[src/rtl/rtc_pkg.sv]
// Shared constants and helpers for the BCD real-time clock.
// Time is always held as 24h BCD; conversion happens only for display.
package rtc_pkg;

  localparam logic [3:0] SEC_TENS_MAX = 4'd5;
  localparam logic [3:0] UNITS_MAX    = 4'd9;
  localparam logic [7:0] MS_MAX       = 8'h59;
  localparam logic [7:0] HR_MAX       = 8'h23;
  localparam logic [7:0] HR_NOON      = 8'h12;

  localparam logic [6:0] SEG_BLANK = 7'h00;
  localparam logic [9:0][6:0] SEG_PAT = {
    7'h7B, 7'h7F, 7'h70, 7'h5F, 7'h5B,
    7'h33, 7'h79, 7'h6D, 7'h30, 7'h7E
  };

  function automatic logic bcd_valid_time(
    input logic [7:0] hr,
    input logic [7:0] mn,
    input logic [7:0] sc
  );
    return (hr[3:0] <= UNITS_MAX) &&
           (mn[3:0] <= UNITS_MAX) &&
           (sc[3:0] <= UNITS_MAX) &&
           (mn[7:4] <= SEC_TENS_MAX) &&
           (sc[7:4] <= SEC_TENS_MAX) &&
           (hr <= HR_MAX);
  endfunction

  function automatic logic [7:0] hr24_to_12(input logic [7:0] hr);
    logic [4:0] b;
    b = 5'(hr[7:4]) * 5'd10 + 5'(hr[3:0]);
    if (b == 5'd0) b = 5'd12;
    else if (b > 5'd12) b = b - 5'd12;
    return {4'(b / 5'd10), 4'(b % 5'd10)};
  endfunction

endpackage

[src/rtl/rtc_seg7_decode.sv]
// One BCD digit to 7-segment {a..g} pattern, bit6 = a.
// Non-BCD digits blank; polarity folded in so blank means all off.
import rtc_pkg::*;

module rtc_seg7_decode #(
  parameter bit SEG_ACTIVE_LOW = 1'b0
) (
  input  logic [3:0] digit_i,
  output logic [6:0] seg_o
);

  logic [6:0] pat;

  always_comb begin
    pat = SEG_BLANK;
    if (digit_i <= UNITS_MAX) pat = SEG_PAT[digit_i];
  end

  assign seg_o = pat ^ {7{SEG_ACTIVE_LOW}};

endmodule

[src/rtl/rtc_bcd_timekeeper.sv]
// BCD real-time clock: prescaler, 24h BCD counter chain, validated
// time-set, HH:MM alarm, 12/24h display and per-digit 7-seg drive.
import rtc_pkg::*;

module rtc_bcd_timekeeper #(
  parameter int TICK_DIV       = 50_000_000,
  parameter bit SEG_ACTIVE_LOW = 1'b0
) (
  input  logic       clk,
  input  logic       reset_n,
  input  logic       en,
  input  logic       set_valid,
  input  logic [7:0] set_hr,
  input  logic [7:0] set_min,
  input  logic [7:0] set_sec,
  input  logic       mode_12h,
  input  logic       alarm_en,
  input  logic [7:0] alarm_hr,
  input  logic [7:0] alarm_min,
  output logic [3:0] hr_m,
  output logic [3:0] hr_l,
  output logic [3:0] min_m,
  output logic [3:0] min_l,
  output logic [3:0] sec_m,
  output logic [3:0] sec_l,
  output logic       pm,
  output logic [6:0] seg_hr_m,
  output logic [6:0] seg_hr_l,
  output logic [6:0] seg_min_m,
  output logic [6:0] seg_min_l,
  output logic [6:0] seg_sec_m,
  output logic [6:0] seg_sec_l,
  output logic       sec_tick,
  output logic       day_wrap,
  output logic       alarm_hit,
  output logic       set_err
);

  localparam int CW = (TICK_DIV > 1) ? $clog2(TICK_DIV) : 1;
  localparam logic [CW-1:0] CNT_MAX = CW'(TICK_DIV - 1);

  logic [CW-1:0] cnt_q, cnt_d;
  logic [7:0] hr_q, min_q, sec_q;
  logic [7:0] hr_d, min_d, sec_d;
  logic [7:0] hr_n, min_n, sec_n;
  logic sec_tick_q, day_wrap_q, alarm_hit_q, set_err_q;
  logic sec_tick_d, day_wrap_d, alarm_hit_d, set_err_d;
  logic tick, set_ok, alarm_ok;

  function automatic logic [7:0] inc60(input logic [7:0] v);
    if (v == MS_MAX) return 8'h00;
    if (v[3:0] == UNITS_MAX) return {v[7:4] + 4'd1, 4'd0};
    return {v[7:4], v[3:0] + 4'd1};
  endfunction

  assign tick     = en && (cnt_q == CNT_MAX);
  assign set_ok   = set_valid && bcd_valid_time(set_hr, set_min, set_sec);
  assign alarm_ok = bcd_valid_time(alarm_hr, alarm_min, 8'h00);

  always_comb begin
    sec_n = inc60(sec_q);
    min_n = (sec_q == MS_MAX) ? inc60(min_q) : min_q;
    hr_n  = hr_q;
    if (sec_q == MS_MAX && min_q == MS_MAX) begin
      if (hr_q == HR_MAX) hr_n = 8'h00;
      else if (hr_q[3:0] == UNITS_MAX) hr_n = {hr_q[7:4] + 4'd1, 4'd0};
      else hr_n = {hr_q[7:4], hr_q[3:0] + 4'd1};
    end
  end

  // A set strobe, valid or not, takes priority over a coincident tick
  always_comb begin
    cnt_d       = cnt_q;
    hr_d        = hr_q;
    min_d       = min_q;
    sec_d       = sec_q;
    sec_tick_d  = 1'b0;
    day_wrap_d  = 1'b0;
    alarm_hit_d = 1'b0;
    set_err_d   = 1'b0;
    if (en) cnt_d = tick ? '0 : cnt_q + CW'(1);
    if (set_valid) begin
      if (set_ok) begin
        cnt_d = '0;
        hr_d  = set_hr;
        min_d = set_min;
        sec_d = set_sec;
      end else begin
        set_err_d = 1'b1;
      end
    end else if (tick) begin
      hr_d        = hr_n;
      min_d       = min_n;
      sec_d       = sec_n;
      sec_tick_d  = 1'b1;
      day_wrap_d  = ({hr_q, min_q, sec_q} == {HR_MAX, MS_MAX, MS_MAX});
      alarm_hit_d = alarm_en && alarm_ok &&
                    ({hr_n, min_n, sec_n} == {alarm_hr, alarm_min, 8'h00});
    end
  end

  always_ff @(posedge clk or negedge reset_n) begin
    if (!reset_n) begin
      cnt_q       <= '0;
      hr_q        <= 8'h00;
      min_q       <= 8'h00;
      sec_q       <= 8'h00;
      sec_tick_q  <= 1'b0;
      day_wrap_q  <= 1'b0;
      alarm_hit_q <= 1'b0;
      set_err_q   <= 1'b0;
    end else begin
      cnt_q       <= cnt_d;
      hr_q        <= hr_d;
      min_q       <= min_d;
      sec_q       <= sec_d;
      sec_tick_q  <= sec_tick_d;
      day_wrap_q  <= day_wrap_d;
      alarm_hit_q <= alarm_hit_d;
      set_err_q   <= set_err_d;
    end
  end

  assign sec_tick  = sec_tick_q;
  assign day_wrap  = day_wrap_q;
  assign alarm_hit = alarm_hit_q;
  assign set_err   = set_err_q;

  logic [7:0] hr_disp;
  assign hr_disp = mode_12h ? hr24_to_12(hr_q) : hr_q;
  assign pm      = (hr_q >= HR_NOON);

  assign {hr_m, hr_l}   = hr_disp;
  assign {min_m, min_l} = min_q;
  assign {sec_m, sec_l} = sec_q;

  logic [23:0] digits;
  logic [41:0] segs;
  assign digits = {hr_m, hr_l, min_m, min_l, sec_m, sec_l};

  for (genvar g = 0; g < 6; g++) begin : g_seg
    rtc_seg7_decode #(
      .SEG_ACTIVE_LOW(SEG_ACTIVE_LOW)
    ) u_seg (
      .digit_i(digits[g*4 +: 4]),
      .seg_o  (segs[g*7 +: 7])
    );
  end

  assign {seg_hr_m, seg_hr_l, seg_min_m,
          seg_min_l, seg_sec_m, seg_sec_l} = segs;

endmodule

[config.mk]
export PLATFORM = ihp-sg13g2
export DESIGN_NAME = rtc_bcd_timekeeper
export DESIGN_NICKNAME = d
export VERILOG_FILES = /design/src/rtl/rtc_pkg.sv /design/src/rtl/rtc_seg7_decode.sv /design/src/rtl/rtc_bcd_timekeeper.sv
export SDC_FILE = /design/constraint.sdc
export NUM_CORES = 1
export LEC_CHECK = 0
export BUFFER_PORTS_ARGS = -buffer_cell sg13g2_buf_2
export CORE_ASPECT_RATIO = 0.9
export CORE_UTILIZATION = 52
export CTS_BUF_LIST = sg13g2_buf_8
export DETAILED_ROUTE_END_ITERATION = 10
export GPL_TIMING_DRIVEN = 0
export PLACE_DENSITY = 0.91
export SYNTH_ARGS = -nofsm -noshare
export SYNTH_HDL_FRONTEND = slang
export SYNTH_SLANG_ARGS = --single-unit
[constraint.sdc]
create_clock -name clk -period 1.85 [get_ports clk]
set_input_delay 0.37 -clock clk [delete_from_list [all_inputs] [get_ports clk]]
set_output_delay 0.37 -clock clk [all_outputs]
set_load 0.02 [all_outputs]
==> results of run 1 <==
-- per-layer routing --
metal / wire, µm / vias to the layer above / GRT usage
Metal5: 135 / - / 0
Metal3: 12140 / 712 / 0.1961
Metal4: 4435 / 42 / 0.01645
Metal1: - / 2969 / -
Metal2: 12460 / 3032 / 0.3107
-- power by group --
group          internal, mW  switching [mW]  total (mW)
combinational         0.382           0.526       0.908
clock                 0.371           0.326       0.697
sequential             1.72          0.0628        1.79
-- registers in the layout (all words and copies together) (netlist names) --
signal and count:
min_q 8, cnt_q 26, set_err 1, day_wrap 1
sec_q 8, alarm_hit 1, sec_tick 1, hr_q 8
-- layout by cell type (no fill, tap or decap), types with 9 or more instances in the layout --
| cell type | instances |
|---|---|
| a21o_1 | 11 |
| a21oi_1 | 43 |
| a221oi_1 | 13 |
| a22oi_1 | 28 |
| and2_1 | 16 |
| buf_1 | 166 |
| buf_2 | 137 |
| buf_4 | 11 |
| buf_8 | 28 |
| dfrbpq_1 | 43 |
| dfrbpq_2 | 11 |
| inv_1 | 31 |
| mux2_1 | 9 |
| nand2_1 | 49 |
| nand2b_1 | 12 |
| nand3_1 | 18 |
| nand4_1 | 10 |
| nor2_1 | 103 |
| nor3_1 | 13 |
| o21ai_1 | 79 |
| or2_1 | 11 |
| xnor2_1 | 32 |
| xor2_1 | 22 |
-- through the flow --
| stage | TNS (ps) | hold slack [ps] | area (µm²) | setup WS [ps] |
|---|---|---|---|---|
| finish | -7728 | 331.5 | 11790 | -623.6 |
| global route | -9692 | 347.3 | 11790 | -676.9 |
| CTS | -4480 | 330.8 | 11060 | -435.4 |
| detailed placement | -13690 | 317.6 | 10140 | -563.9 |
| global placement | -8661 | 309.9 | 9763 | -395.8 |
| floorplan | -124.9 | 297.4 | 8738 | -88.81 |
-- tightest hold or removal path, delay by kind of cell (launching register included) --
family	cells	cell delay (ps)
and+or+nand+nor	1	30
DFF	1	190
xor gates and xnor gates	1	80
-- layout make-up --
type / count / area (µm²)
multi-input cells: 539 / 5489
fillers: 654 / 4073
flip-flops and latches: 54 / 2665
repair buffers: 281 / 2622
plain buffers: 55 / 569.7
clock buffers: 9 / 212.3
inverters: 30 / 192.3
clock inverters: 7 / 38.10
-- synth_stat cells --
master    number
nor2_1       107
o21ai_1       79
dfrbpq_1      54
nand2_1       54
a21oi_1       49
buf_1         41
xnor2_1       32
inv_1         29
a22oi_1       28
xor2_1        22
and2_1        18
nand3_1       18
nor3_1        17
nand2b_1      14
a221oi_1      13
nor4_1        13
buf_2         12
a21o_1        11
or2_1         11
nand4_1       10
mux2_1         9
and4_1         8
nor2b_1        5
and3_1         4
buf_4          4
nor2b_2        3
nor4_2         3
buf_8          2
nand2_2        2
nand3b_1       2
nor2_2         2
or3_1          2
and3_2         1
inv_2          1
nor3_2         1
or4_1          1
-- logic make-up (layout without fill, tap and decap cells) --
family	count (synthesis)	count (layout)	synth area share
AO/OA/AOI/OAI	180	180	0.2075
AND/OR/NAND/NOR	296	296	0.2985
XOR/XNOR	54	54	0.09069
flip-flops	54	54	0.3061
multiplexers	9	9	0.01889
buffers and inverters	89	382	0.07831
-- worst paths after layout --
path	start	to	slack (ps)
worst max-delay path	hr_q[2]$_DFFE_PN0P_	seg_hr_l[0]	-620
worst min-delay path	cnt_q[23]$_DFF_PN0_	cnt_q[23]$_DFF_PN0_	330
worst max register to register	sec_q[0]$_DFFE_PN0P_	alarm_hit$_DFF_PN0_	-300
worst min register to register	cnt_q[23]$_DFF_PN0_	cnt_q[23]$_DFF_PN0_	330
max in group asynchronous	reset_n	hr_q[7]$_DFFE_PN0P_	770
min in group asynchronous	reset_n	cnt_q[22]$_DFF_PN0_	730
-- repair_timing --
action	in CTS	in global routing
cloned	0	0
gates resized for setup	47	59
setup endpoints to repair	41	47
setup buffers	62	62
pin swaps	31	42
==> reports/metrics.cfg, run 1 <==
[timing]
period_minus_slack_ps=2474
grt_setup_unrepaired=yes
tightest_slew_ps=284.7
fin_skew_ps=9.139
hold_violations=0
drv_fanout=0
period_share=1.337
maxSlewViolCount=0
fin_ws_ps=-623.6
finalSetupViolations=24
relSlewSlack=0.8864
fmax_mhz=404.3

[finish]
synthToLayoutAreaGrowth_pct=36.38
fin_cells=975
layout-drive-gt1-share=0.2431
post-route-util=0.7432
nets=1016
diodes=0

[logic_synthesis]
synth_area_um2=8644
synthCells=682
synth_area_leaders=dfrbpq_1 31%, nor2_1 9.0%, o21ai_1 8.3%
synth-seq-cells=54
synth_top_cell_by_area=dfrbpq_1
yosys_warnings=1
avgSynthCellArea_um2=12.67
yosysSeqAreaShare=0.3061
synth_cell_types=36
synthDominantCellAreaShare=0.3061
syn_nets=728

[grt]
grt.overflow.total=0
grt_max_degree=9
grt_use_total=0.1271
grt_pass1_vias=5977
antenna_found_initial=0
grt_pass1_wl_um=39540

[worst_setup_path]
crit_cells=14
path_delay_family=buffers and inverters
max_stage_delay_ps=200
crit_chain=buf_8 > buf_4 > xnor2_1 > xor2_1 > buf_1 > buf_1 > xnor2_1 > mux2_1 > a21o_1 > buf_8 > inv_8 > and3_1 > nor4_2 > buf_2
reg2reg_depth=12
crit_buf_inv=7
criticalPathCategory=reg -> out
start_kind=register
cpMaxStageDelayCell=dfrbpq_2
path_max_fanout=8
arrival_ps=2100
critPathRequiredTime_ps=1480
cp-end-kind=output port

[floorplanning]
start_util=0.5450
fp.dieW_um=170.9
io_pins=117
rows=31
die-area_um2=26890
taps=0
die_height_um=157.3
core-area_um2=15860

[clocking]
cts-root-buf=buf_8
clkLatencyLatePin_ps=180
cts_buffers=9
clk_pin_slew_worst_paths_ps=40
clockBufferDepth=2
htree_levels=3
tritoncts=done
cts_hold_buffers=0
cts.sinks=54

[route]
totalWireLength_um=29180
drc_errors=0
drt_iter0_drc=725
firstDrtPassIters=5
ant_nets=0
routedWlPerCell_um=29.93
avgViaCountPerCell=6.928
vias=6755

[min_path]
hold_path_depth=2
hold_path_class=reg -> reg

[power_and_ir_drop]
powerDensity_nw_per_um2=287.8
ir_drop_uv=5238
p_total_mw=3.392
power.leakage_nw=356.4

[placed_design]
port_buffers=113
placed_cells=847
dp_hpwl_um=18040
finalWeightedCongestion=0.5803

[flow_run]
maxCapViolCount=0

[status]
status=finished, violations left
violations=negative setup slack

No activity file was read; power rests on OpenSTA's default activity.
==> run 2: changes to the inputs <==
Settings changed: SETUP_SLACK_MARGIN from default to 0.2.
==> reports/metrics.cfg, run 2 (synthesis gave the netlist of run 1 again) <==
[placed_design]
dp_hpwl_um=18010  ; -0.21%
placed_area_um2=10250  ; +1.1%
port_buffers=113  ; unchanged
placed_cells=848  ; +0.12%
finalWeightedCongestion=0.5636  ; -2.9%

[worst_setup_path]
criticalPathCategory=reg -> out
r2r-start=hr_q[3]$_DFFE_PN0P_
critPathRequiredTime_ps=1480  ; about the same
worst-r2r-setup-slack_ps=-330  ; -30 ps
endpoint=seg_hr_l[0]
cp-startpoint=hr_q[4]$_DFFE_PN0P_
cp-end-kind=output port
start_kind=register
reg2reg_to=alarm_hit$_DFF_PN0_
reg2reg_depth=11  ; -1
path_max_fanout=8  ; unchanged
arrival_ps=2060  ; -40 ps

[route]
totalWireLength_um=32560  ; +12%
vias=7071  ; +4.7%
ant_nets=0  ; unchanged
firstDrtPassIters=5  ; unchanged
routedWlPerCell_um=34.02  ; +14%
drt_iter0_drc=810  ; +12%
drc_errors=0  ; unchanged
avgViaCountPerCell=7.389  ; +6.6%

[floorplanning]
rows=31  ; unchanged
core-area_um2=15860  ; unchanged
fp.dieW_um=170.9  ; unchanged
io_pins=117  ; unchanged
taps=0  ; unchanged
die-area_um2=26890  ; unchanged
die_height_um=157.3  ; unchanged
start_util=0.5450  ; unchanged

[power_and_ir_drop]
p_switching_uw=976.3  ; +6.8%
swShare=0.2799  ; +0.01040
seq_power_share=0.514  ; -0.013
pwr-share-clk=0.206  ; about the same
powerDensity_nw_per_um2=281.7  ; -2.1%
power.leakage_nw=350.3  ; -1.7%
p_total_mw=3.488  ; +2.8%
combPwrFrac=0.280  ; +0.012
ir_drop_uv=7711  ; +47%
p_int_mw=2.511  ; +1.4%

[status]
violations=negative setup slack
status=finished, violations left

[clocking]
clockBufferDepth=2  ; unchanged
tritoncts=done
cts_hold_buffers=0  ; unchanged
cts_buffers=9  ; unchanged
clkLatencyLatePin_ps=180  ; about the same
cts.sinks=54  ; unchanged
htree_levels=3  ; unchanged
clk_pin_slew_worst_paths_ps=40  ; about the same
cts-root-buf=buf_8

[finish]
multiInputGateArea_um2=5538  ; +0.89%
final_cell_mix=140 x buf_2, 125 x buf_1, 102 x nor2_1
layout-drive-gt1-share=0.2884  ; +0.04532
post-route-util=0.7805  ; +0.03729
diodes=0  ; unchanged
synthToLayoutAreaGrowth_pct=43.22
layout_commonest_cell=buf_2
final_area_um2=12380  ; +5.0%
final-seq-area_um2=2673  ; +0.27%
nets=998  ; -1.8%
fin_cells=957  ; -1.8%
top_register=cnt_q
fill_cells=564  ; -14%
largest_reg_flops=26  ; unchanged

[timing]
tightest_slew_ps=280.1  ; -4.657 ps
relSlewSlack=0.8883  ; +0.001858
drv_fanout=0  ; unchanged
fin_ws_ps=-581.4  ; +42.20 ps
fin_skew_ps=8.589  ; -0.5500 ps
hold_violations=0  ; unchanged
period_share=1.314  ; -0.02281
grt_setup_unrepaired=yes
finalSetupViolations=34  ; +42%
fmax_mhz=411.3  ; +1.7%
period_minus_slack_ps=2431  ; -42.20 ps
fin_tns_setup_ps=-7990  ; -261.8 ps
maxSlewViolCount=0  ; unchanged

[flow_run]
maxCapViolCount=0  ; unchanged

[grt]
grt.overflow.total=0  ; unchanged
grt_pass1_vias=6022  ; +0.75%
antenna_found_initial=0  ; unchanged
grt_use_total=0.1342  ; +0.007093
grt_max_degree=9  ; unchanged
grt_pass1_wl_um=41080  ; +3.9%

[min_path]
hold_path_class=reg -> reg

## run 2: layout make-up
| type | count | share of cell area |
|---|---|---|
| buffer | 59 | 0.06507 |
| multi-input combinational | 539 | 0.4473 |
| sequential | 54 | 0.2159 |
| inverter | 30 | 0.01744 |
| timing repair buffer | 259 | 0.2341 |
| clock buffer | 9 | 0.01715 |
| clock inverter | 7 | 0.003078 |
## run 2: how the worst min path moves through the flow
stage,start,endpoint,slack [ps],cells after the start
CTS,cnt_q[12]$_DFF_PN0_,cnt_q[12]$_DFF_PN0_,330,2
global route,cnt_q[12]$_DFF_PN0_,cnt_q[12]$_DFF_PN0_,350,2
finish,cnt_q[12]$_DFF_PN0_,cnt_q[12]$_DFF_PN0_,350,2
global placement,cnt_q[23]$_DFF_PN0_,cnt_q[23]$_DFF_PN0_,310,2
detailed placement,cnt_q[5]$_DFF_PN0_,cnt_q[5]$_DFF_PN0_,320,2
floorplan,cnt_q[22]$_DFF_PN0_,cnt_q[22]$_DFF_PN0_,300,2
## run 2: metal layers
layer	wire length, µm	part of all wire	global-route usage	vias up
Metal3	13370	0.41	0.2024	830
Metal4	5967	0.18	0.01782	40
Metal2	12930	0.40	0.3314	3251
Metal1	-	-	-	2950
Metal5	295	0.0091	0.001737	-
## run 2: power groups by stage
stage	logic, mW	clock network (mW)	registers (mW)
floorplan	0.470	0	1.79
global placement	0.690	0	1.79
detailed placement	0.730	0	1.80
CTS	0.827	0.684	1.78
global route	1.03	0.747	1.80
finish	0.977	0.719	1.79
## run 2: repair_timing
action | 4_1_cts | 5_1_grt
endpoints found under the setup margin | 56 | 63
endpoints found under the hold margin | 0 | 0
setup buffers | 55 | 38
pin swaps | 34 | 35
resized for setup | 87 | 80
## run 2: stage by stage
step / setup WS (ps) / hold WS [ps]
finish: -581.4 / 349.5
global route: -699.9 / 355.0
CTS: -396.4 / 334.0
detailed placement: -563.8 / 319.8
global placement: -274.0 / 308.2
floorplan: -88.51 / 297.1
## run 2: critical path: stages (launching register included)
cell and delay (ps):
dfrbpq_2 200, buf_8 80, buf_8 90, a21o_1 130, a21oi_2 80, a221oi_1 110, nor4_2 160, nor2_2 70
buf_1 80, mux2_1 150, a21oi_2 70, buf_8 90, buf_16 70, buf_1 90, and2_2 120, nor4_2 140
buf_2 130
==> run 3: changes to the inputs <==
Settings changed: CELL_PAD_IN_SITES_DETAIL_PLACEMENT from default to 0, CELL_PAD_IN_SITES_GLOBAL_PLACEMENT from default to 2, CORE_UTILIZATION 52 to 31, HOLD_SLACK_MARGIN from default to 0.15, PLACE_DENSITY 0.91 to 0.9.
==> reports/metrics.cfg, run 3 (synthesis gave the netlist of run 1 again) <==
[flow_run]
maxCapViolCount=0  ; unchanged

[min_path]
hold_path_depth=2  ; unchanged
hold_path_class=reg -> reg
worstHoldStart=cnt_q[4]$_DFF_PN0_

[power_and_ir_drop]
p_total_mw=3.363  ; -3.6%
p_switching_uw=854.5  ; -12%
combPwrFrac=0.266  ; -0.014
seq_power_share=0.530  ; +0.016
powerDensity_nw_per_um2=282.3  ; +0.20%
pwr-share-clk=0.203  ; -0.003
ir_drop_uv=8536  ; +11%
power.leakage_nw=1025  ; +190%
p_int_mw=2.507  ; -0.17%
swShare=0.2541  ; -0.02578

[grt]
antenna_found_initial=0  ; unchanged
grt_use_total=0.08329  ; -0.05095
grt.overflow.total=0  ; unchanged
grt_pass1_vias=5622  ; -6.6%
grt_pass1_wl_um=39040  ; -5.0%
grt_max_degree=9  ; unchanged

[clocking]
clkLatencyLatePin_ps=180  ; about the same
clk_pin_slew_worst_paths_ps=30  ; about the same
cts_buffers=9  ; unchanged
tritoncts=done
cts_hold_buffers=0  ; unchanged
cts-root-buf=buf_8
cts.sinks=54  ; unchanged
clockBufferDepth=2  ; unchanged
htree_levels=3  ; unchanged

[timing]
fin_skew_ps=5.129  ; -3.461 ps
period_minus_slack_ps=2331  ; -100.0 ps
fin_ws_ps=-481.4  ; +100.0 ps
grt_setup_unrepaired=yes
tightest_slew_ps=302.3  ; +22.22 ps
relSlewSlack=0.8794  ; -0.008863
worst_hold_slack_ps=320.9  ; -28.54 ps
fmax_mhz=428.9  ; +4.3%
period_share=1.260  ; -0.05407
fin_tns_setup_ps=-5256  ; +2734 ps
finalSetupViolations=17  ; -50%
maxSlewViolCount=0  ; unchanged
hold_violations=0  ; unchanged
drv_fanout=0  ; unchanged

[worst_setup_path]
reg2reg_to=hr_q[5]$_DFFE_PN0P_
cp-end-kind=output port
r2r-start=sec_q[0]$_DFFE_PN0P_
start_kind=register
cp-startpoint=hr_q[5]$_DFFE_PN0P_
criticalPathCategory=reg -> out
critPathRequiredTime_ps=1480  ; about the same
worst-r2r-setup-slack_ps=-180  ; +150 ps
endpoint=seg_hr_l[3]
reg2reg_depth=14  ; +3
arrival_ps=1960  ; -100 ps
path_max_fanout=8  ; unchanged

[placed_design]
placed_area_um2=10240  ; about the same
place_ws_ps=-595.8  ; -32.06 ps
dp_hpwl_um=20010  ; +11%
port_buffers=113  ; unchanged
finalWeightedCongestion=0.5427  ; -3.7%

[status]
violations=negative setup slack
status=finished, violations left

[finish]
layout_commonest_cell=buf_2
final-seq-area_um2=2671  ; about the same
layout-drive-gt1-share=0.2717  ; -0.01673
diodes=0  ; unchanged
final_area_um2=11910  ; -3.8%
top_register=cnt_q
fill_cells=1743  ; +210%
multiInputGateArea_um2=5492  ; -0.82%
final_cell_mix=136 x buf_2, 124 x buf_1, 103 x nor2_1
largest_reg_flops=26  ; unchanged
nets=987  ; -1.1%
synthToLayoutAreaGrowth_pct=37.80

[route]
routedWlPerCell_um=27.78  ; -18%
totalWireLength_um=26280  ; -19%
drt_iter0_drc=357  ; -56%
drc_errors=0  ; unchanged
firstDrtPassIters=4  ; -1
ant_nets=0  ; unchanged
avgViaCountPerCell=6.031  ; -18%
vias=5705  ; -19%

[floorplanning]
io_pins=117  ; unchanged
rows=41  ; +32%
start_util=0.3175  ; -0.2275
fp.dieW_um=211.0  ; +23%
taps=0  ; unchanged
core-area_um2=27230  ; +72%
die-area_um2=40810  ; +52%
die_height_um=193.4  ; +23%

-- run 3: changes by cell type in the layout (fill, tap and decap cells not counted), sizes merged --
cell / delta
buf: -11
-- run 3: repair_timing --
item                                    CTS  global route
pin swaps                                20            40
setup buffers                            44            39
resized for setup                        72            59
endpoints found under the setup margin   63            63
hold endpoints to repair                  0             0
-- run 3: power by group through the flow --
stage          registers, mW  clock network [mW]  logic [mW]
5_1_grt                 1.79               0.744       0.973
3_5_place_dp            1.79                   0       0.742
4_1_cts                 1.79               0.696       0.821
6_report                1.78               0.684       0.895
2_1_floorplan           1.79                   0       0.470
3_3_place_gp            1.79                   0       0.714
-- run 3: how the worst min path moves through the flow --
stage                     endpoint  slack [ps]
6_report        cnt_q[4]$_DFF_PN0_         320
5_1_grt         cnt_q[5]$_DFF_PN0_         340
4_1_cts         cnt_q[4]$_DFF_PN0_         320
3_5_place_dp    cnt_q[4]$_DFF_PN0_         310
3_3_place_gp   cnt_q[22]$_DFF_PN0_         310
2_1_floorplan  cnt_q[22]$_DFF_PN0_         300
-- run 3: layer usage --
layer	up-vias	global-route usage	wire [µm]
Metal3	137	0.1373	12020
Metal5	-	0	0
Metal4	0	0.001891	877
Metal1	2921	-	-
Metal2	2647	0.2017	13380
-- run 3: area by class of cell --
type / count / area share
Multi-Input combinational cell: 539 / 0.4611
Buffer: 59 / 0.06032
Inverter: 30 / 0.01721
Sequential cell: 54 / 0.2242
Timing Repair Buffer: 248 / 0.2161
Clock buffer: 9 / 0.01782
Clock inverter: 7 / 0.003199
-- run 3: critical path, cell delays in order, from the launching register on --
cell and delay (ps):
dfrbpq_2 200, buf_8 80, buf_16 70, buf_2 80
xnor2_1 130, xnor2_1 160, nor2_1 160, a21oi_1 60
mux2_1 140, a21oi_2 90, buf_8 90, buf_16 70
o21ai_1 80, a221oi_1 200, buf_2 160
-- run 3: stage by stage --
stage | util | std cells
detailed placement | 0.3762 | 847
global route | 0.4375 | 946
global placement | 0.3623 | 795
finish | 0.4375 | 946
floorplan | - | 682
CTS | 0.4129 | 907
